`config.mk`:
```
export PLATFORM = ihp-sg13g2
export DESIGN_NAME = cordic_phase_front_flat
export DESIGN_NICKNAME = d
export VERILOG_FILES = /design/src/rtl/cordic_phase_front_if.sv /design/src/rtl/cordic_phase_front.sv /design/src/flat_wrapper.sv
export SDC_FILE = /design/constraint.sdc
export NUM_CORES = 1
export LEC_CHECK = 0
export BUFFER_PORTS_ARGS = -buffer_cell sg13g2_buf_2
export CAP_MARGIN = 20
export CELL_PAD_IN_SITES_DETAIL_PLACEMENT = 0
export CELL_PAD_IN_SITES_GLOBAL_PLACEMENT = 2
export CORE_ASPECT_RATIO = 1.2
export CORE_UTILIZATION = 28
export CTS_CLUSTER_SIZE = 5
export DETAILED_ROUTE_END_ITERATION = 12
export PLACE_DENSITY = 0.7
export SLEW_MARGIN = 20
export SYNTH_ARGS = -nofsm -noshare
export SYNTH_HDL_FRONTEND = slang
export SYNTH_SLANG_ARGS = --single-unit
```
`constraint.sdc`:
```
create_clock -name clk -period 1.9 [get_ports clk]
set_input_delay 0.19 -clock clk [delete_from_list [all_inputs] [get_ports clk]]
set_output_delay 0.19 -clock clk [all_outputs]
set_load 0.02 [all_outputs]
```
`src/rtl/cordic_phase_front_if.sv`:
```
// Control and sample bus between the NCO front end and its controller / first rotator stage.
// Latency: none (wires only).
// Backpressure: none; the sample side is a fire-and-forget valid pulse.
interface cordic_phase_front_if #(
    parameter int ACC_W = 32
);
    // Controller -> front end
    logic             start;
    logic             stop;
    logic [ACC_W-1:0] freq_in;
    logic             freq_wr;
    logic [15:0]      phase_ofs;
    logic [7:0]       rate_div;

    // Front end -> first rotator stage / controller
    logic signed [13:0] X_out;
    logic signed [13:0] Y_out;
    logic signed [15:0] Z_out;
    logic [1:0]         quart_out;
    logic               valid_out;
    logic               busy;

    // Controller side: drives configuration, observes samples
    modport master (
        output start, stop, freq_in, freq_wr, phase_ofs, rate_div,
        input  X_out, Y_out, Z_out, quart_out, valid_out, busy
    );

    // Front-end side: consumes configuration, produces samples
    modport slave (
        input  start, stop, freq_in, freq_wr, phase_ofs, rate_div,
        output X_out, Y_out, Z_out, quart_out, valid_out, busy
    );
endinterface

```
`src/rtl/cordic_phase_front.sv`:
```
// Rate-controlled phase accumulator; folds each phase sample into quadrant + first-quadrant residual.
// Latency: one clock from tick to registered sample (valid_out pulse).
// Backpressure: none; the downstream rotator pipeline must accept one sample per valid_out pulse.
module cordic_phase_front #(
    parameter int          ACC_W  = 32,
    parameter logic [13:0] X_INIT = 14'd4974
) (
    input  logic                  clk,
    input  logic                  reset,
    cordic_phase_front_if.slave   bus
);

    typedef enum logic {
        IDLE = 1'b0,
        RUN  = 1'b1
    } state_t;

    // 16-bit phase sample: top two bits select the quadrant, the rest is the residual angle
    typedef struct packed {
        logic [1:0]  quart;
        logic [13:0] resid;
    } phase_smp_t;

    state_t             state_q,  state_d;
    logic [ACC_W-1:0]   acc_q,    acc_d;
    logic [ACC_W-1:0]   step_q,   step_d;
    logic [7:0]         divcnt_q, divcnt_d;
    logic [7:0]         rate_q,   rate_d;
    logic signed [13:0] x_q,      x_d;
    logic signed [13:0] y_q,      y_d;
    logic signed [15:0] z_q,      z_d;
    logic [1:0]         quart_q,  quart_d;
    logic               valid_q,  valid_d;

    logic               tick;
    phase_smp_t         smp;

    // Tick at the end of each sample period; a stop in the same cycle suppresses it
    assign tick = (state_q == RUN) && (divcnt_q == rate_q) && !bus.stop;

    // Sample uses the accumulator value before this tick's increment
    assign smp = phase_smp_t'(acc_q[ACC_W-1 -: 16] + bus.phase_ofs);

    // Next-state logic for control FSM, accumulator, divider and output sample registers
    always_comb begin
        state_d  = state_q;
        acc_d    = acc_q;
        step_d   = step_q;
        divcnt_d = divcnt_q;
        rate_d   = rate_q;
        x_d      = x_q;
        y_d      = y_q;
        z_d      = z_q;
        quart_d  = quart_q;
        valid_d  = 1'b0;

        // Step register can be reloaded at any time; a coincident tick still adds the old step
        if (bus.freq_wr) begin
            step_d = bus.freq_in;
        end

        case (state_q)
            IDLE: begin
                if (bus.start && !bus.stop) begin
                    state_d  = RUN;
                    acc_d    = '0;
                    divcnt_d = '0;
                    rate_d   = bus.rate_div;
                end
            end
            RUN: begin
                if (bus.stop) begin
                    state_d = IDLE;
                end else if (tick) begin
                    divcnt_d = '0;
                    acc_d    = acc_q + step_q;
                    quart_d  = smp.quart;
                    z_d      = {2'b00, smp.resid};
                    x_d      = X_INIT;
                    y_d      = '0;
                    valid_d  = 1'b1;
                end else begin
                    divcnt_d = divcnt_q + 8'd1;
                end
            end
            default: begin
                state_d = IDLE;
            end
        endcase
    end

    // State registers with synchronous active-low reset
    always_ff @(posedge clk) begin
        if (!reset) begin
            state_q  <= IDLE;
            acc_q    <= '0;
            step_q   <= '0;
            divcnt_q <= '0;
            rate_q   <= '0;
            x_q      <= '0;
            y_q      <= '0;
            z_q      <= '0;
            quart_q  <= '0;
            valid_q  <= 1'b0;
        end else begin
            state_q  <= state_d;
            acc_q    <= acc_d;
            step_q   <= step_d;
            divcnt_q <= divcnt_d;
            rate_q   <= rate_d;
            x_q      <= x_d;
            y_q      <= y_d;
            z_q      <= z_d;
            quart_q  <= quart_d;
            valid_q  <= valid_d;
        end
    end

    assign bus.X_out     = x_q;
    assign bus.Y_out     = y_q;
    assign bus.Z_out     = z_q;
    assign bus.quart_out = quart_q;
    assign bus.valid_out = valid_q;
    assign bus.busy      = (state_q == RUN);

endmodule
```
`src/flat_wrapper.sv`:
```
// flat-port wrapper written by rule: the top's interface ports become plain ports
module cordic_phase_front_flat 
#(
    parameter int          ACC_W  = 32,
    parameter logic [13:0] X_INIT = 14'd4974
)
  (clk, reset, bus_start, bus_stop, bus_freq_in, bus_freq_wr, bus_phase_ofs, bus_rate_div, bus_X_out, bus_Y_out, bus_Z_out, bus_quart_out, bus_valid_out, bus_busy);
  cordic_phase_front_if #(.ACC_W(ACC_W)) bus_i ();
  input  logic clk;
  input  logic reset;
  input wire logic [$bits(bus_i.start)-1:0] bus_start;
  input wire logic [$bits(bus_i.stop)-1:0] bus_stop;
  input wire logic [$bits(bus_i.freq_in)-1:0] bus_freq_in;
  input wire logic [$bits(bus_i.freq_wr)-1:0] bus_freq_wr;
  input wire logic [$bits(bus_i.phase_ofs)-1:0] bus_phase_ofs;
  input wire logic [$bits(bus_i.rate_div)-1:0] bus_rate_div;
  output wire logic [$bits(bus_i.X_out)-1:0] bus_X_out;
  output wire logic [$bits(bus_i.Y_out)-1:0] bus_Y_out;
  output wire logic [$bits(bus_i.Z_out)-1:0] bus_Z_out;
  output wire logic [$bits(bus_i.quart_out)-1:0] bus_quart_out;
  output wire logic [$bits(bus_i.valid_out)-1:0] bus_valid_out;
  output wire logic [$bits(bus_i.busy)-1:0] bus_busy;
  assign bus_i.start = bus_start;
  assign bus_i.stop = bus_stop;
  assign bus_i.freq_in = bus_freq_in;
  assign bus_i.freq_wr = bus_freq_wr;
  assign bus_i.phase_ofs = bus_phase_ofs;
  assign bus_i.rate_div = bus_rate_div;
  assign bus_X_out = bus_i.X_out;
  assign bus_Y_out = bus_i.Y_out;
  assign bus_Z_out = bus_i.Z_out;
  assign bus_quart_out = bus_i.quart_out;
  assign bus_valid_out = bus_i.valid_out;
  assign bus_busy = bus_i.busy;
  cordic_phase_front #(.ACC_W(ACC_W), .X_INIT(X_INIT)) u_core (.clk(clk), .reset(reset), .bus(bus_i));
endmodule
```
Word level (Yosys, flattened, before mapping)
Index checks and enable logic that the tools add are counted.
W data, S select, Z words.
{ "op_classes": {"n_addsub": 3, "multipliers": 0, "div": 0, "order_cmp": 0, "n_eq_ne": 4, "n_shift": 0, "n_mux": 12, "bitwise": 3, "n_reduce_logical": 9} }
{ "ops": {"columns": ["cell", "n"], "rows": [
  ["$mux W32", 3],
  ["$pmux W32 S2", 1],
  ["$add A32 B32 Y32", 1],
  ["$mux W8", 3],
  ["$add A16 B16 Y16", 1],
  ["$pmux W8 S2", 1],
  ["$add A8 B1 Y8 const B", 1],
  ["$eq A8 B8 Y1", 1],
  ["$reduce_and A3 Y1", 2],
  ["$ne A2 B2 Y1 const B", 2],
  ["$reduce_and A2 Y1", 2],
  ["$logic_and A1 B1 Y1", 3],
  ["$mux W1", 3],
  ["$not A1 Y1", 3],
  ["$reduce_or A3 Y1", 1],
  ["$ne A2 B1 Y1 const B", 1],
  ["$pmux W1 S2", 1],
  ["$logic_not A1 Y1", 1]
]} }
{ "totals": {"ff_bits": 99, "latch_bits": 0, "mem_bits_rw": 0, "mem_bits_ro": 0, "inputBits": 61, "out_inout_bits": 48, "word_cells": 40, "memories": 0} }

Longest topological paths before layout
Gate-level depths: netlist of run 1.
{ "depth": {"ltp_word": 6, "ltp_mapped": 14, "mapped_depth_nobuf": 12} }

Worst setup path before layout of run 1
No wires, ideal clock.
{ "synth_timing": {"path_kind": "reg2reg", "from": "register u_core.acc_q[16]", "to": "register u_core.quart_q[0] (netlist: u_core.bus.quart_out[0])", "setup_ns": 0.124, "t_arrival_ns": 1.712, "required_time_ns": 1.776, "path_slack_ns": 0.064, "path_stages_with_launch": 14, "n_path_buf": 1, "synth_period_minus_slack_ns": 1.836, "cell_sequence": "dfrbpq_1 > buf_4 > nand2_2 > a21oi_2 > a221oi_1 > a21o_2 > a21oi_1 > a21oi_2 > a221oi_1 > nor3_1 > or4_2 > a21oi_2 > mux2_1 > a21oi_2"} }
{ "synth_between": {"elab_chain_len": 1} }
{ "synth_lines": {"columns": ["element", "line", "rtl"], "rows": [
  ["start: declaration", "cordic_phase_front.sv:25", "logic [ACC_W-1:0] acc_q, acc_d;"],
  ["start signal: assignment", "cordic_phase_front.sv:96", "acc_q <= '0;"],
  ["start signal: assignment", "cordic_phase_front.sv:107", "acc_q <= acc_d;"],
  ["$add A16 B16 Y16", "cordic_phase_front.sv:42", "assign smp = phase_smp_t'(acc_q[ACC_W-1 -: 16] + bus.phase_ofs);"],
  ["end signal: assignment", "cordic_phase_front.sv:114", "quart_q <= quart_d;"],
  ["end: declaration", "cordic_phase_front.sv:32", "logic [1:0] quart_q, quart_d;"]
]} }
Every way passes these cells.
A chain may end at the register's enable or synchronous reset.

Worst setup path in the final report of run 1
{ "layout_timing": {"from": "register u_core.acc_q[0]", "to": "register u_core.acc_q[1]"} }
{ "layout_between": {"elab_chain_len": 4} }
{ "layout_lines": {"columns": ["element", "line", "rtl"], "rows": [
  ["$add A32 B32 Y32", "cordic_phase_front.sv:76", "acc_d = acc_q + step_q;"],
  ["$mux W32", "cordic_phase_front.sv:74", "end else if (tick) begin"],
  ["$mux W32", "cordic_phase_front.sv:72", "if (bus.stop) begin"],
  ["$pmux W32 S2", "cordic_phase_front.sv:62", "case (state_q)"]
]} }
Every way passes these cells. The select of a mux whose other input is x is not followed.

==> flow_summary.json, run 1 <==
{
  "fin_crit_sh": 1.06,
  "ff2ff_path_depth": 24,
  "dr_wl_metal4_um": 445,
  "numCtsBuffers": 17,
  "io_pins": 109,
  "cap_violations": 0,
  "status": "finished with violations",
  "hold_violations": 0,
  "grt_util_metal4": 0,
  "diodes": 0,
  "dr_total_vias": 6412,
  "rsz0062_at_grt": "yes",
  "cts_sinks": 99,
  "grt_start_max_net_pins": 17,
  "cp-startpoint": "u_core.acc_q[0]",
  "cp.required_ps": 2090,
  "metal2_length_um": 15000,
  "drt-wirelength-per-cell_um": 21.2,
  "clk_latency_ps": 310,
  "cp.arrival_ps": 2210,
  "drc_errors": 0,
  "rows": 60,
  "dpl.cell_count": 1144,
  "grt_use_metal2": 0.144,
  "clockRootBuffer": "buf_8",
  "leakage_nw": 1770,
  "setup_violations": 6,
  "setup_slack_ps": -120,
  "hold_end": "u_core.rate_q[7]",
  "overflow": 0,
  "relSlewSlack": 0.836,
  "vdd_drop_max_mv": 14.5,
  "critPathKind": "reg2reg",
  "fmax_ghz": 0.495,
  "cts_tree": "done",
  "track_usage": 0.0572,
  "r2r_end": "u_core.acc_q[1]",
  "dp_hpwl_um": 20300,
  "wl_metal3_um": 11100,
  "crit_chain": "buf_1, buf_1, buf_1, buf_1, buf_1, buf_1, buf_1, buf_1, buf_1, buf_1, buf_1, buf_1, buf_1, buf_1, buf_1, buf_1, buf_1, buf_1, buf_1, nand2_1, xnor2_1, nor2b_1, a22oi_1, nor2_1",
  "hold_class": "in2reg",
  "drt_wl_total_um": 26500,
  "clkSlewWorstSetupHoldPaths_ps": 30,
  "worst_slew_pin_slew_ps": 412,
  "core_area_um2": 43300,
  "netlist_area_um2": 12300,
  "drv_fanout": 1,
  "initial_core_util": 0.284,
  "cp_slowest_cell": "dfrbpq_1",
  "pre_cts_slack_ps": -87.1,
  "hold_path_startpoint": "bus_rate_div[7]",
  "first_global_vias": 6284,
  "failed_checks": "fanout limit, setup timing",
  "startpoint_type": "register",
  "die_x_um": 226,
  "r2r-start": "u_core.acc_q[0]",
  "synth_warnings": 1,
  "fill_cells": 2949,
  "io_buffer_count": 86,
  "grt_busiest_layer": "Metal2",
  "postSynthAreaPerCell_um2": 13.6,
  "dieArea_um2": 59900,
  "taps": 0,
  "r2r_slack_ps": -120,
  "crit_fanout": 2,
  "gp_congestion": 0.477,
  "whs_path_depth": 3,
  "grt_pass1_wl_um": 39700,
  "yosysSeqAreaShare": 0.394,
  "multi_input_area_um2": 6550,
  "drive_gt1_frac": 0.138,
  "syn_to_final_growth_pct": 27.6,
  "grt_antenna_before_repair": 0,
  "slowest_delay_ps": 180,
  "slew_violations": 0,
  "crit_top_cell": "buf_1",
  "syn-instance-count": 905,
  "vias_per_cell": 5.14,
  "finClkSkew_ps": 14.8,
  "htreeDepth": 4,
  "post-route-min-period_ps": 2020,
  "synth-seq-cells": 99,
  "layout.cells.non_filler": 1248,
  "nets": 1298,
  "dr.first_iter.drc_count": 206,
  "synthDistinctLibCells": 37,
  "total_power_mw": 5.29,
  "yosys_most_used_dff": "dfrbpq_1",
  "endpoint_kind": "register",
  "ant_nets": 0,
  "dr.pass1.iters": 4,
  "cts_buffer_depth": 2,
  "regArea_um2": 4870,
  "p_per_area_nw_per_um2": 337,
  "die-height_um": 265,
  "use_metal3": 0.0907
}
-- Yosys cell counts, types with 6 or more instances --
cell / n / area [um^2]
xnor2_1: 39 / 566
a21o_1: 13 / 165
inv_1: 28 / 152
nor3_1: 18 / 163
a221oi_1: 15 / 218
buf_1: 95 / 689
nand4_1: 9 / 98.0
nor2_1: 127 / 922
a22oi_1: 28 / 304
buf_2: 6 / 54.4
nand3_1: 15 / 136
nand2_1: 105 / 762
o21ai_1: 54 / 490
nand2b_1: 51 / 463
nand3b_1: 8 / 102
dfrbpq_1: 99 / 4850
xor2_1: 32 / 464
a21oi_2: 7 / 102
or2_1: 14 / 127
and2_1: 13 / 118
a21oi_1: 87 / 789
-- power breakdown --
part           switching, mW  total, mW  internal (mW)
Sequential            0.0348       2.92           2.89
Combinational          0.232      0.393          0.161
Clock                  0.690       1.97           1.28
-- how the worst max path moves through the flow --
stage,to,cells past startpoint
2_1_floorplan,u_core.bus.quart_out[0],13
3_3_place_gp,u_core.bus.quart_out[0],13
3_5_place_dp,u_core.bus.quart_out[0],13
4_1_cts,u_core.bus.quart_out[0],12
5_1_grt,u_core.acc_q[1],24
6_report,u_core.acc_q[1],24
-- stage by stage --
step | TNS [ps] | area, um^2 | utilization | hold WS [ps]
global route | -3980 | 15700 | 0.362 | 2.48
CTS | 0 | 15000 | 0.347 | 23.6
finish | -342 | 15700 | 0.362 | 55.9
detailed placement | -623 | 14200 | 0.328 | 287
global placement | -193 | 14200 | 0.328 | 283
floorplan | 0 | 13200 | - | 291
-- timing repair --
item | 4_1_cts | 5_1_grt
gates resized for setup | 3 | 36
pin swaps | 10 | 38
hold endpoints to repair | 0 | 1
endpoints found under the setup margin | 16 | 26
setup buffers | 2 | 79
hold buffers | 0 | 1
-- state kept, by name, indices dropped and copies added (netlist names) --
name and cells:
u_core.acc_q 32, u_core.step_q 32, u_core.bus.Z_out 14, u_core.divcnt_q 8
u_core.rate_q 8, u_core.bus.quart_out 2, u_core.bus.X_out 1, u_core.bus.busy 1
u_core.bus.valid_out 1
-- worst max-delay path: cells and delay by family, from the launching register on --
family	cells	cell delay, ps
XOR/XNOR	1	120
AND/OR/NAND/NOR	3	250
buffers and inverters	19	1270
flip-flops	1	180
AO/OA/AOI/OAI	1	70
-- layout by cell type (no fill, tap or decap), drive strengths merged, types with 8 or more instances in the layout --
| master | instances |
|---|---|
| xnor2 | 39 |
| nor2 | 129 |
| a221oi | 15 |
| o21ai | 54 |
| a21oi | 94 |
| or2 | 14 |
| a21o | 15 |
| nand3b | 8 |
| nand2b | 51 |
| nor3 | 20 |
| nand2 | 106 |
| tielo | 22 |
| nand4 | 9 |
| and2 | 13 |
| xor2 | 32 |
| tiehi | 99 |
| a22oi | 28 |
| dfrbpq | 99 |
| inv | 41 |
| buf | 317 |
| nand3 | 15 |
-- kinds of logic (layout without fill, tap and decap cells) --
family	count (synthesis)	after routing	synth area share
AO/OA/AOI/OAI	206	206	0.170
XOR/XNOR	71	71	0.0837
buffers and inverters	135	359	0.0814
flip-flops	99	99	0.394
multiplexers	5	5	0.00737
other	2	121	0.00118
AND/OR/NAND/NOR	387	387	0.262
-- area by class of cell --
cell class                      count  area share
Sequential cell                    99       0.310
Clock inverter                     13     0.00451
Multi-Input combinational cell    669       0.417
Inverter                           28     0.00971
Timing Repair Buffer              301       0.155
Tie cell                          121      0.0559
Clock buffer                       17      0.0477
-- routing by layer --
metal / share of wire / vias up
Metal2: 0.57 / 2743
Metal1: - / 3618
Metal3: 0.42 / 51
Metal5: 0 / -
Metal4: 0.017 / 0
Note: power is estimated with default switching activity, not from simulation.
==> inputs of run 2 (changes only) <==
--- a/config.mk
+++ b/config.mk
@@ -13,7 +13,7 @@
 export CORE_UTILIZATION = 28
 export CTS_CLUSTER_SIZE = 5
 export DETAILED_ROUTE_END_ITERATION = 12
-export PLACE_DENSITY = 0.7
+export PLACE_DENSITY = 0.77
 export SLEW_MARGIN = 20
 export SYNTH_ARGS = -nofsm -noshare
 export SYNTH_HDL_FRONTEND = slang
==> run 2 against run 1 <==
The flow still finishes with violations (fanout limit, setup timing). Hold slack gained 2.4 ps. Critical path depth fell by 10. Utilization down 1.2 points. First-iteration DRC count up 7.8%. Highest routed layer unchanged.
==> flow_summary.json, run 2 (synthesis results as in run 1) <==
{
  "dr_total_vias": 6088,
  "relSlewSlack": 0.825,
  "vias_per_cell": 5.15,
  "drive_gt1_frac": 0.142,
  "first_global_vias": 6307,
  "track_usage": 0.0558,
  "drt-wirelength-per-cell_um": 21.1,
  "dieArea_um2": 59900,
  "setup_violations": 7,
  "htreeDepth": 4,
  "cp-startpoint": "u_core.acc_q[0]",
  "die-height_um": 265,
  "numCtsBuffers": 17,
  "cts_buffer_depth": 2,
  "syn_to_final_growth_pct": 23.4,
  "final_common_cell": "buf_1",
  "cap_violations": 0,
  "initial_core_util": 0.284,
  "endpoint_kind": "register",
  "drc_errors": 0,
  "slew_violations": 0,
  "status": "finished with violations",
  "hold_violations": 0,
  "ant_nets": 0,
  "leakage_nw": 1800,
  "fmax_ghz": 0.508,
  "drt_wl_total_um": 25000,
  "gp_congestion": 0.478,
  "io_buffer_count": 86,
  "dr.first_iter.drc_count": 222,
  "die_x_um": 226,
  "pre_cts_slack_ps": -76.8,
  "critPathKind": "reg2reg",
  "overflow": 0,
  "rows": 60,
  "r2r-start": "u_core.acc_q[0]",
  "drv_fanout": 1,
  "setup_slack_ps": -67.3,
  "hold_path_startpoint": "bus_rate_div[0]",
  "final_cell_mix": "123 x buf_1, 115 x nor2_1, 105 x buf_2",
  "cts_sinks": 99,
  "startpoint_type": "register",
  "clk_latency_ps": 300,
  "grt_start_max_net_pins": 17,
  "taps": 0,
  "grt_pass1_wl_um": 39100,
  "diodes": 0,
  "core_area_um2": 43300,
  "post-route-min-period_ps": 1970,
  "hold_class": "in2reg",
  "clkSlewWorstSetupHoldPaths_ps": 30,
  "failed_checks": "fanout limit, setup timing",
  "cp.required_ps": 2090,
  "fin_crit_sh": 1.04,
  "worst_slew_pin_slew_ps": 439,
  "crit_fanout": 5,
  "cts_tree": "done",
  "dr.pass1.iters": 4,
  "vdd_drop_max_mv": 11.7,
  "cp.arrival_ps": 2150,
  "p_per_area_nw_per_um2": 347,
  "nets": 1231,
  "finClkSkew_ps": 3.49,
  "grt_antenna_before_repair": 0,
  "clockRootBuffer": "buf_8",
  "dp_hpwl_um": 20000,
  "setup_tns_ps": -191,
  "rsz0062_at_grt": "yes",
  "io_pins": 109
}
-- run 2: worst max-delay path: stages, from the launching register on --
cell and delay [ps]:
dfrbpq_1 180, a22oi_1 80, or3_1 160, a221oi_1 190, o21ai_1 180, buf_1 100
a21o_1 140, a21oi_2 140, buf_2 120, nor2_2 40, o21ai_1 110, a21oi_1 100
xnor2_1 130, nor3_2 100, nand3b_1 80
-- run 2: repair_timing --
action	CTS	global route
setup buffers	3	12
endpoints found under the setup margin	11	24
pin swaps	12	42
hold endpoints to repair	0	0
gates cloned	0	0
gates resized for setup	11	20
hold buffers	0	0
-- run 2: final timing paths --
check | endpoint | slack [ps] | depth (start not counted)
setup / recovery | u_core.acc_q[26] | -70 | 14
hold / removal | u_core.rate_q[0] | 60 | 3
setup reg to reg | u_core.acc_q[26] | -70 | 14
hold reg to reg | u_core.bus.Z_out[3] | 290 | 2
-- run 2: cell type report --
cell class,count,area [um^2]
timing repair buffer,234,1960
fill,2925,28100
tie,121,878
clock buffer,17,749
multi-input combinational,669,6520
inverter,28,152
sequential,99,4860
clock inverter,13,70.8
-- run 2: report_power, final --
part,internal (mW),switching [mW],total [mW]
Sequential,2.89,0.0348,2.92
Combinational,0.160,0.230,0.390
Clock,1.28,0.672,1.96
Total,4.33,0.936,5.27
-- run 2: routing by layer --
metal   GRT usage  wire length, um  vias up  share of wire
Metal4  0.0000734              194        0         0.0078
Metal2      0.143            14300     2567           0.57
Metal1          -                -     3480              -
Metal3     0.0862            10400       41           0.42
Metal5          0                0        -              0
-- run 2: stage by stage --
stage          total power, mW   util  cell area (um^2)  cells  hold WS (ps)
4_1_cts                   5.33  0.347             15000   1170          24.5
2_1_floorplan             3.20      -             13200   1024           291
3_3_place_gp              3.33  0.327             14200   1137           283
6_report                  5.27  0.351             15200   1181          58.3
5_1_grt                   5.46  0.351             15200   1181          20.1
3_5_place_dp              3.34  0.327             14200   1137           289
==> inputs of run 3 (changes only) <==
--- a/config.mk
+++ b/config.mk
@@ -5,6 +5,7 @@
 export SDC_FILE = /design/constraint.sdc
 export NUM_CORES = 1
 export LEC_CHECK = 0
+export ABC_AREA = 1
 export BUFFER_PORTS_ARGS = -buffer_cell sg13g2_buf_2
 export CAP_MARGIN = 20
 export CELL_PAD_IN_SITES_DETAIL_PLACEMENT = 0
@@ -13,7 +14,7 @@
 export CORE_UTILIZATION = 28
 export CTS_CLUSTER_SIZE = 5
 export DETAILED_ROUTE_END_ITERATION = 12
-export PLACE_DENSITY = 0.77
+export PLACE_DENSITY = 0.78
 export SLEW_MARGIN = 20
 export SYNTH_ARGS = -nofsm -noshare
 export SYNTH_HDL_FRONTEND = slang
==> run 3 against run 2 <==
The run still ends with fanout limit, setup timing unresolved. Clock power is essentially flat. Synthesized cell count decreased by 8.7%. Setup slack got worse by 620 ps. Non-clock buffer count rose by 39. Sequential share of layout area up 1.4 points. Hold slack worse by 7.2 ps. Wire length fell by 5.8%. Area after synthesis decreased by 11%. Cell area shrank 4.2%. Count of clock-buffer cells in the layout unchanged. Clock skew increased by 0.93 ps. Highest routed layer unchanged.
==> flow_summary.json, run 3 <==
{
  "initial_core_util": 0.283,
  "yosys_most_used_dff": "dfrbpq_1",
  "grt_antenna_before_repair": 0,
  "crit_fanout": 3,
  "first_global_vias": 6129,
  "fin_crit_sh": 1.36,
  "clk_latency_ps": 300,
  "vias_per_cell": 4.83,
  "syn_to_final_growth_pct": 32.3,
  "endpoint": "u_core.acc_q[31]",
  "fmax_ghz": 0.387,
  "wl_metal3_um": 9390,
  "post-route-min-period_ps": 2580,
  "nets": 1241,
  "numCtsBuffers": 17,
  "total_power_mw": 5.29,
  "cp_slowest_cell": "dfrbpq_2",
  "startpoint_type": "register",
  "critPathKind": "reg2reg",
  "taps": 0,
  "dp_hpwl_um": 18900,
  "dieArea_um2": 54500,
  "drv_fanout": 1,
  "htreeDepth": 4,
  "synth_warnings": 1,
  "r2r_slack_ps": -680,
  "crit_top_cell": "nand2_2",
  "clockRootBuffer": "buf_8",
  "metal2_length_um": 14000,
  "track_usage": 0.0602,
  "synth-seq-cells": 99,
  "clkSlewWorstSetupHoldPaths_ps": 30,
  "drt-wirelength-per-cell_um": 19.7,
  "failed_checks": "fanout limit, setup timing",
  "cts_sinks": 99,
  "cp-startpoint": "u_core.step_q[1]",
  "io_buffer_count": 86,
  "die_x_um": 216,
  "hold_class": "in2reg",
  "drt_wl_total_um": 23500,
  "setup_violations": 22,
  "yosysSeqAreaShare": 0.441,
  "ys_top_cells_by_count": "153 x nand2_1, 118 x a21oi_1, 99 x dfrbpq_1, 98 x inv_1, 71 x o21ai_1",
  "diodes": 0,
  "synth.top_cell.area_share": 0.441,
  "postSynthAreaPerCell_um2": 13.3,
  "slowest_delay_ps": 200,
  "top_layer_used": "Metal4",
  "final_common_cell": "buf_1",
  "cp.arrival_ps": 2760,
  "ant_nets": 0,
  "post-synth-top-count-cell": "nand2_1",
  "die-height_um": 252,
  "drive_gt1_frac": 0.158,
  "leakage_nw": 1560,
  "dr.first_iter.drc_count": 212,
  "cap_violations": 0,
  "endpoint_kind": "register",
  "p_per_area_nw_per_um2": 363,
  "dr_total_vias": 5747,
  "netlist_area_um2": 11000,
  "rows": 57,
  "core_area_um2": 38900,
  "place_area_um2": 13300,
  "hold_violations": 0,
  "grt_pass1_wl_um": 38200,
  "final_cell_mix": "175 x buf_1, 141 x nand2_1, 107 x inv_1",
  "drc_errors": 0,
  "ff2ff_path_depth": 38,
  "dr_wl_metal4_um": 160,
  "pre_cts_slack_ps": -584,
  "grt_start_max_net_pins": 17,
  "final_util": 0.374,
  "cp.required_ps": 2080,
  "overflow": 0,
  "r2r_end": "u_core.acc_q[31]",
  "syn-instance-count": 826,
  "cts_buffer_depth": 2,
  "fin_area_um2": 14600,
  "io_pins": 109,
  "slew_violations": 0,
  "synthDistinctLibCells": 31,
  "status": "finished with violations",
  "cts_tree": "done",
  "dr.pass1.iters": 6,
  "rsz0062_at_grt": "yes",
  "setup_slack_ps": -683,
  "synth_top_area_cell": "dfrbpq_1",
  "finClkSkew_ps": 4.42,
  "r2r-start": "u_core.step_q[1]",
  "worst_slew_pin_slew_ps": 342,
  "vdd_drop_max_mv": 7.33,
  "relSlewSlack": 0.864,
  "synthTopCellsByArea": "dfrbpq_1 44%, nand2_1 10%, a21oi_1 9.7%, o21ai_1 5.9%, inv_1 4.8%",
  "gp_congestion": 0.494
}
-- run 3: cell types whose count changed in the layout (fill, tap and decap cells not counted), moves of 25 or more --
cell,delta
nand2_1,+38
inv_1,+66
nand2b_1,-32
buf_1,+52
a22oi_1,-25
nand2_2,+37
nor2_1,-57
-- run 3: logic make-up after synthesis --
logic type / Yosys count / share of synthesized area
AOI/OAI and AO/OA: 196 / 0.164
xor gates and xnor gates: 46 / 0.0607
buffers and inverters: 158 / 0.0908
DFF: 99 / 0.441
other: 2 / 0.00132
and+or+nand+nor: 325 / 0.243
-- run 3: what timing repair did --
item | CTS | global route
pin swaps | 10 | 16
hold buffers | 0 | 0
endpoints found under the setup margin | 19 | 26
gates resized for setup | 5 | 22
setup buffers | 79 | 14
-- run 3: where the power goes --
| group | internal (mW) | switching, mW |
|---|---|---|
| Clock | 1.28 | 0.693 |
| Combinational | 0.142 | 0.241 |
| Sequential | 2.90 | 0.0265 |
| Total | 4.33 | 0.961 |
-- run 3: worst max-delay path, delay by kind of cell (launching register included) --
| kind | cells | cell delay, ps |
|---|---|---|
| AO/OA/AOI/OAI | 2 | 230 |
| buffers and inverters | 2 | 150 |
| flip-flops | 1 | 200 |
| AND/OR/NAND/NOR | 34 | 1900 |
-- run 3: through the flow --
step           cells  setup TNS, ps  hold WS (ps)
5_1_grt         1191         -14070          22.9
4_1_cts         1221          -8300          20.9
6_report        1191          -8210          51.0
2_1_floorplan    945          -3330           272
3_5_place_dp    1116          -6310           287
3_3_place_gp    1116          -5640           281
-- run 3: layer usage --
| metal | up-vias | global-route usage |
|---|---|---|
| Metal5 | - | 0 |
| Metal4 | 0 | 0 |
| Metal2 | 2420 | 0.160 |
| Metal1 | 3288 | - |
| Metal3 | 39 | 0.0887 |
-- run 3: how the worst min path moves through the flow --
stage	startpoint	end	slack [ps]	cells after the start
6_report	bus_freq_in[0]	u_core.step_q[0]	50	3
5_1_grt	bus_freq_in[7]	u_core.step_q[7]	20	3
4_1_cts	bus_freq_in[7]	u_core.step_q[7]	20	3
3_5_place_dp	u_core.bus.Z_out[2]	u_core.bus.Z_out[2]	290	2
2_1_floorplan	u_core.divcnt_q[7]	u_core.divcnt_q[7]	270	1
3_3_place_gp	u_core.bus.Z_out[1]	u_core.bus.Z_out[1]	280	2
-- run 3: final cells by class --
type                            count  area, um^2
Clock inverter                     13        70.8
Multi-Input combinational cell    567        5260
Inverter                          101         570
Timing Repair Buffer              273        2170
Tie cell                          121         878
Sequential cell                    99        4860
Fill cell                        2627       24300
Clock buffer                       17         749
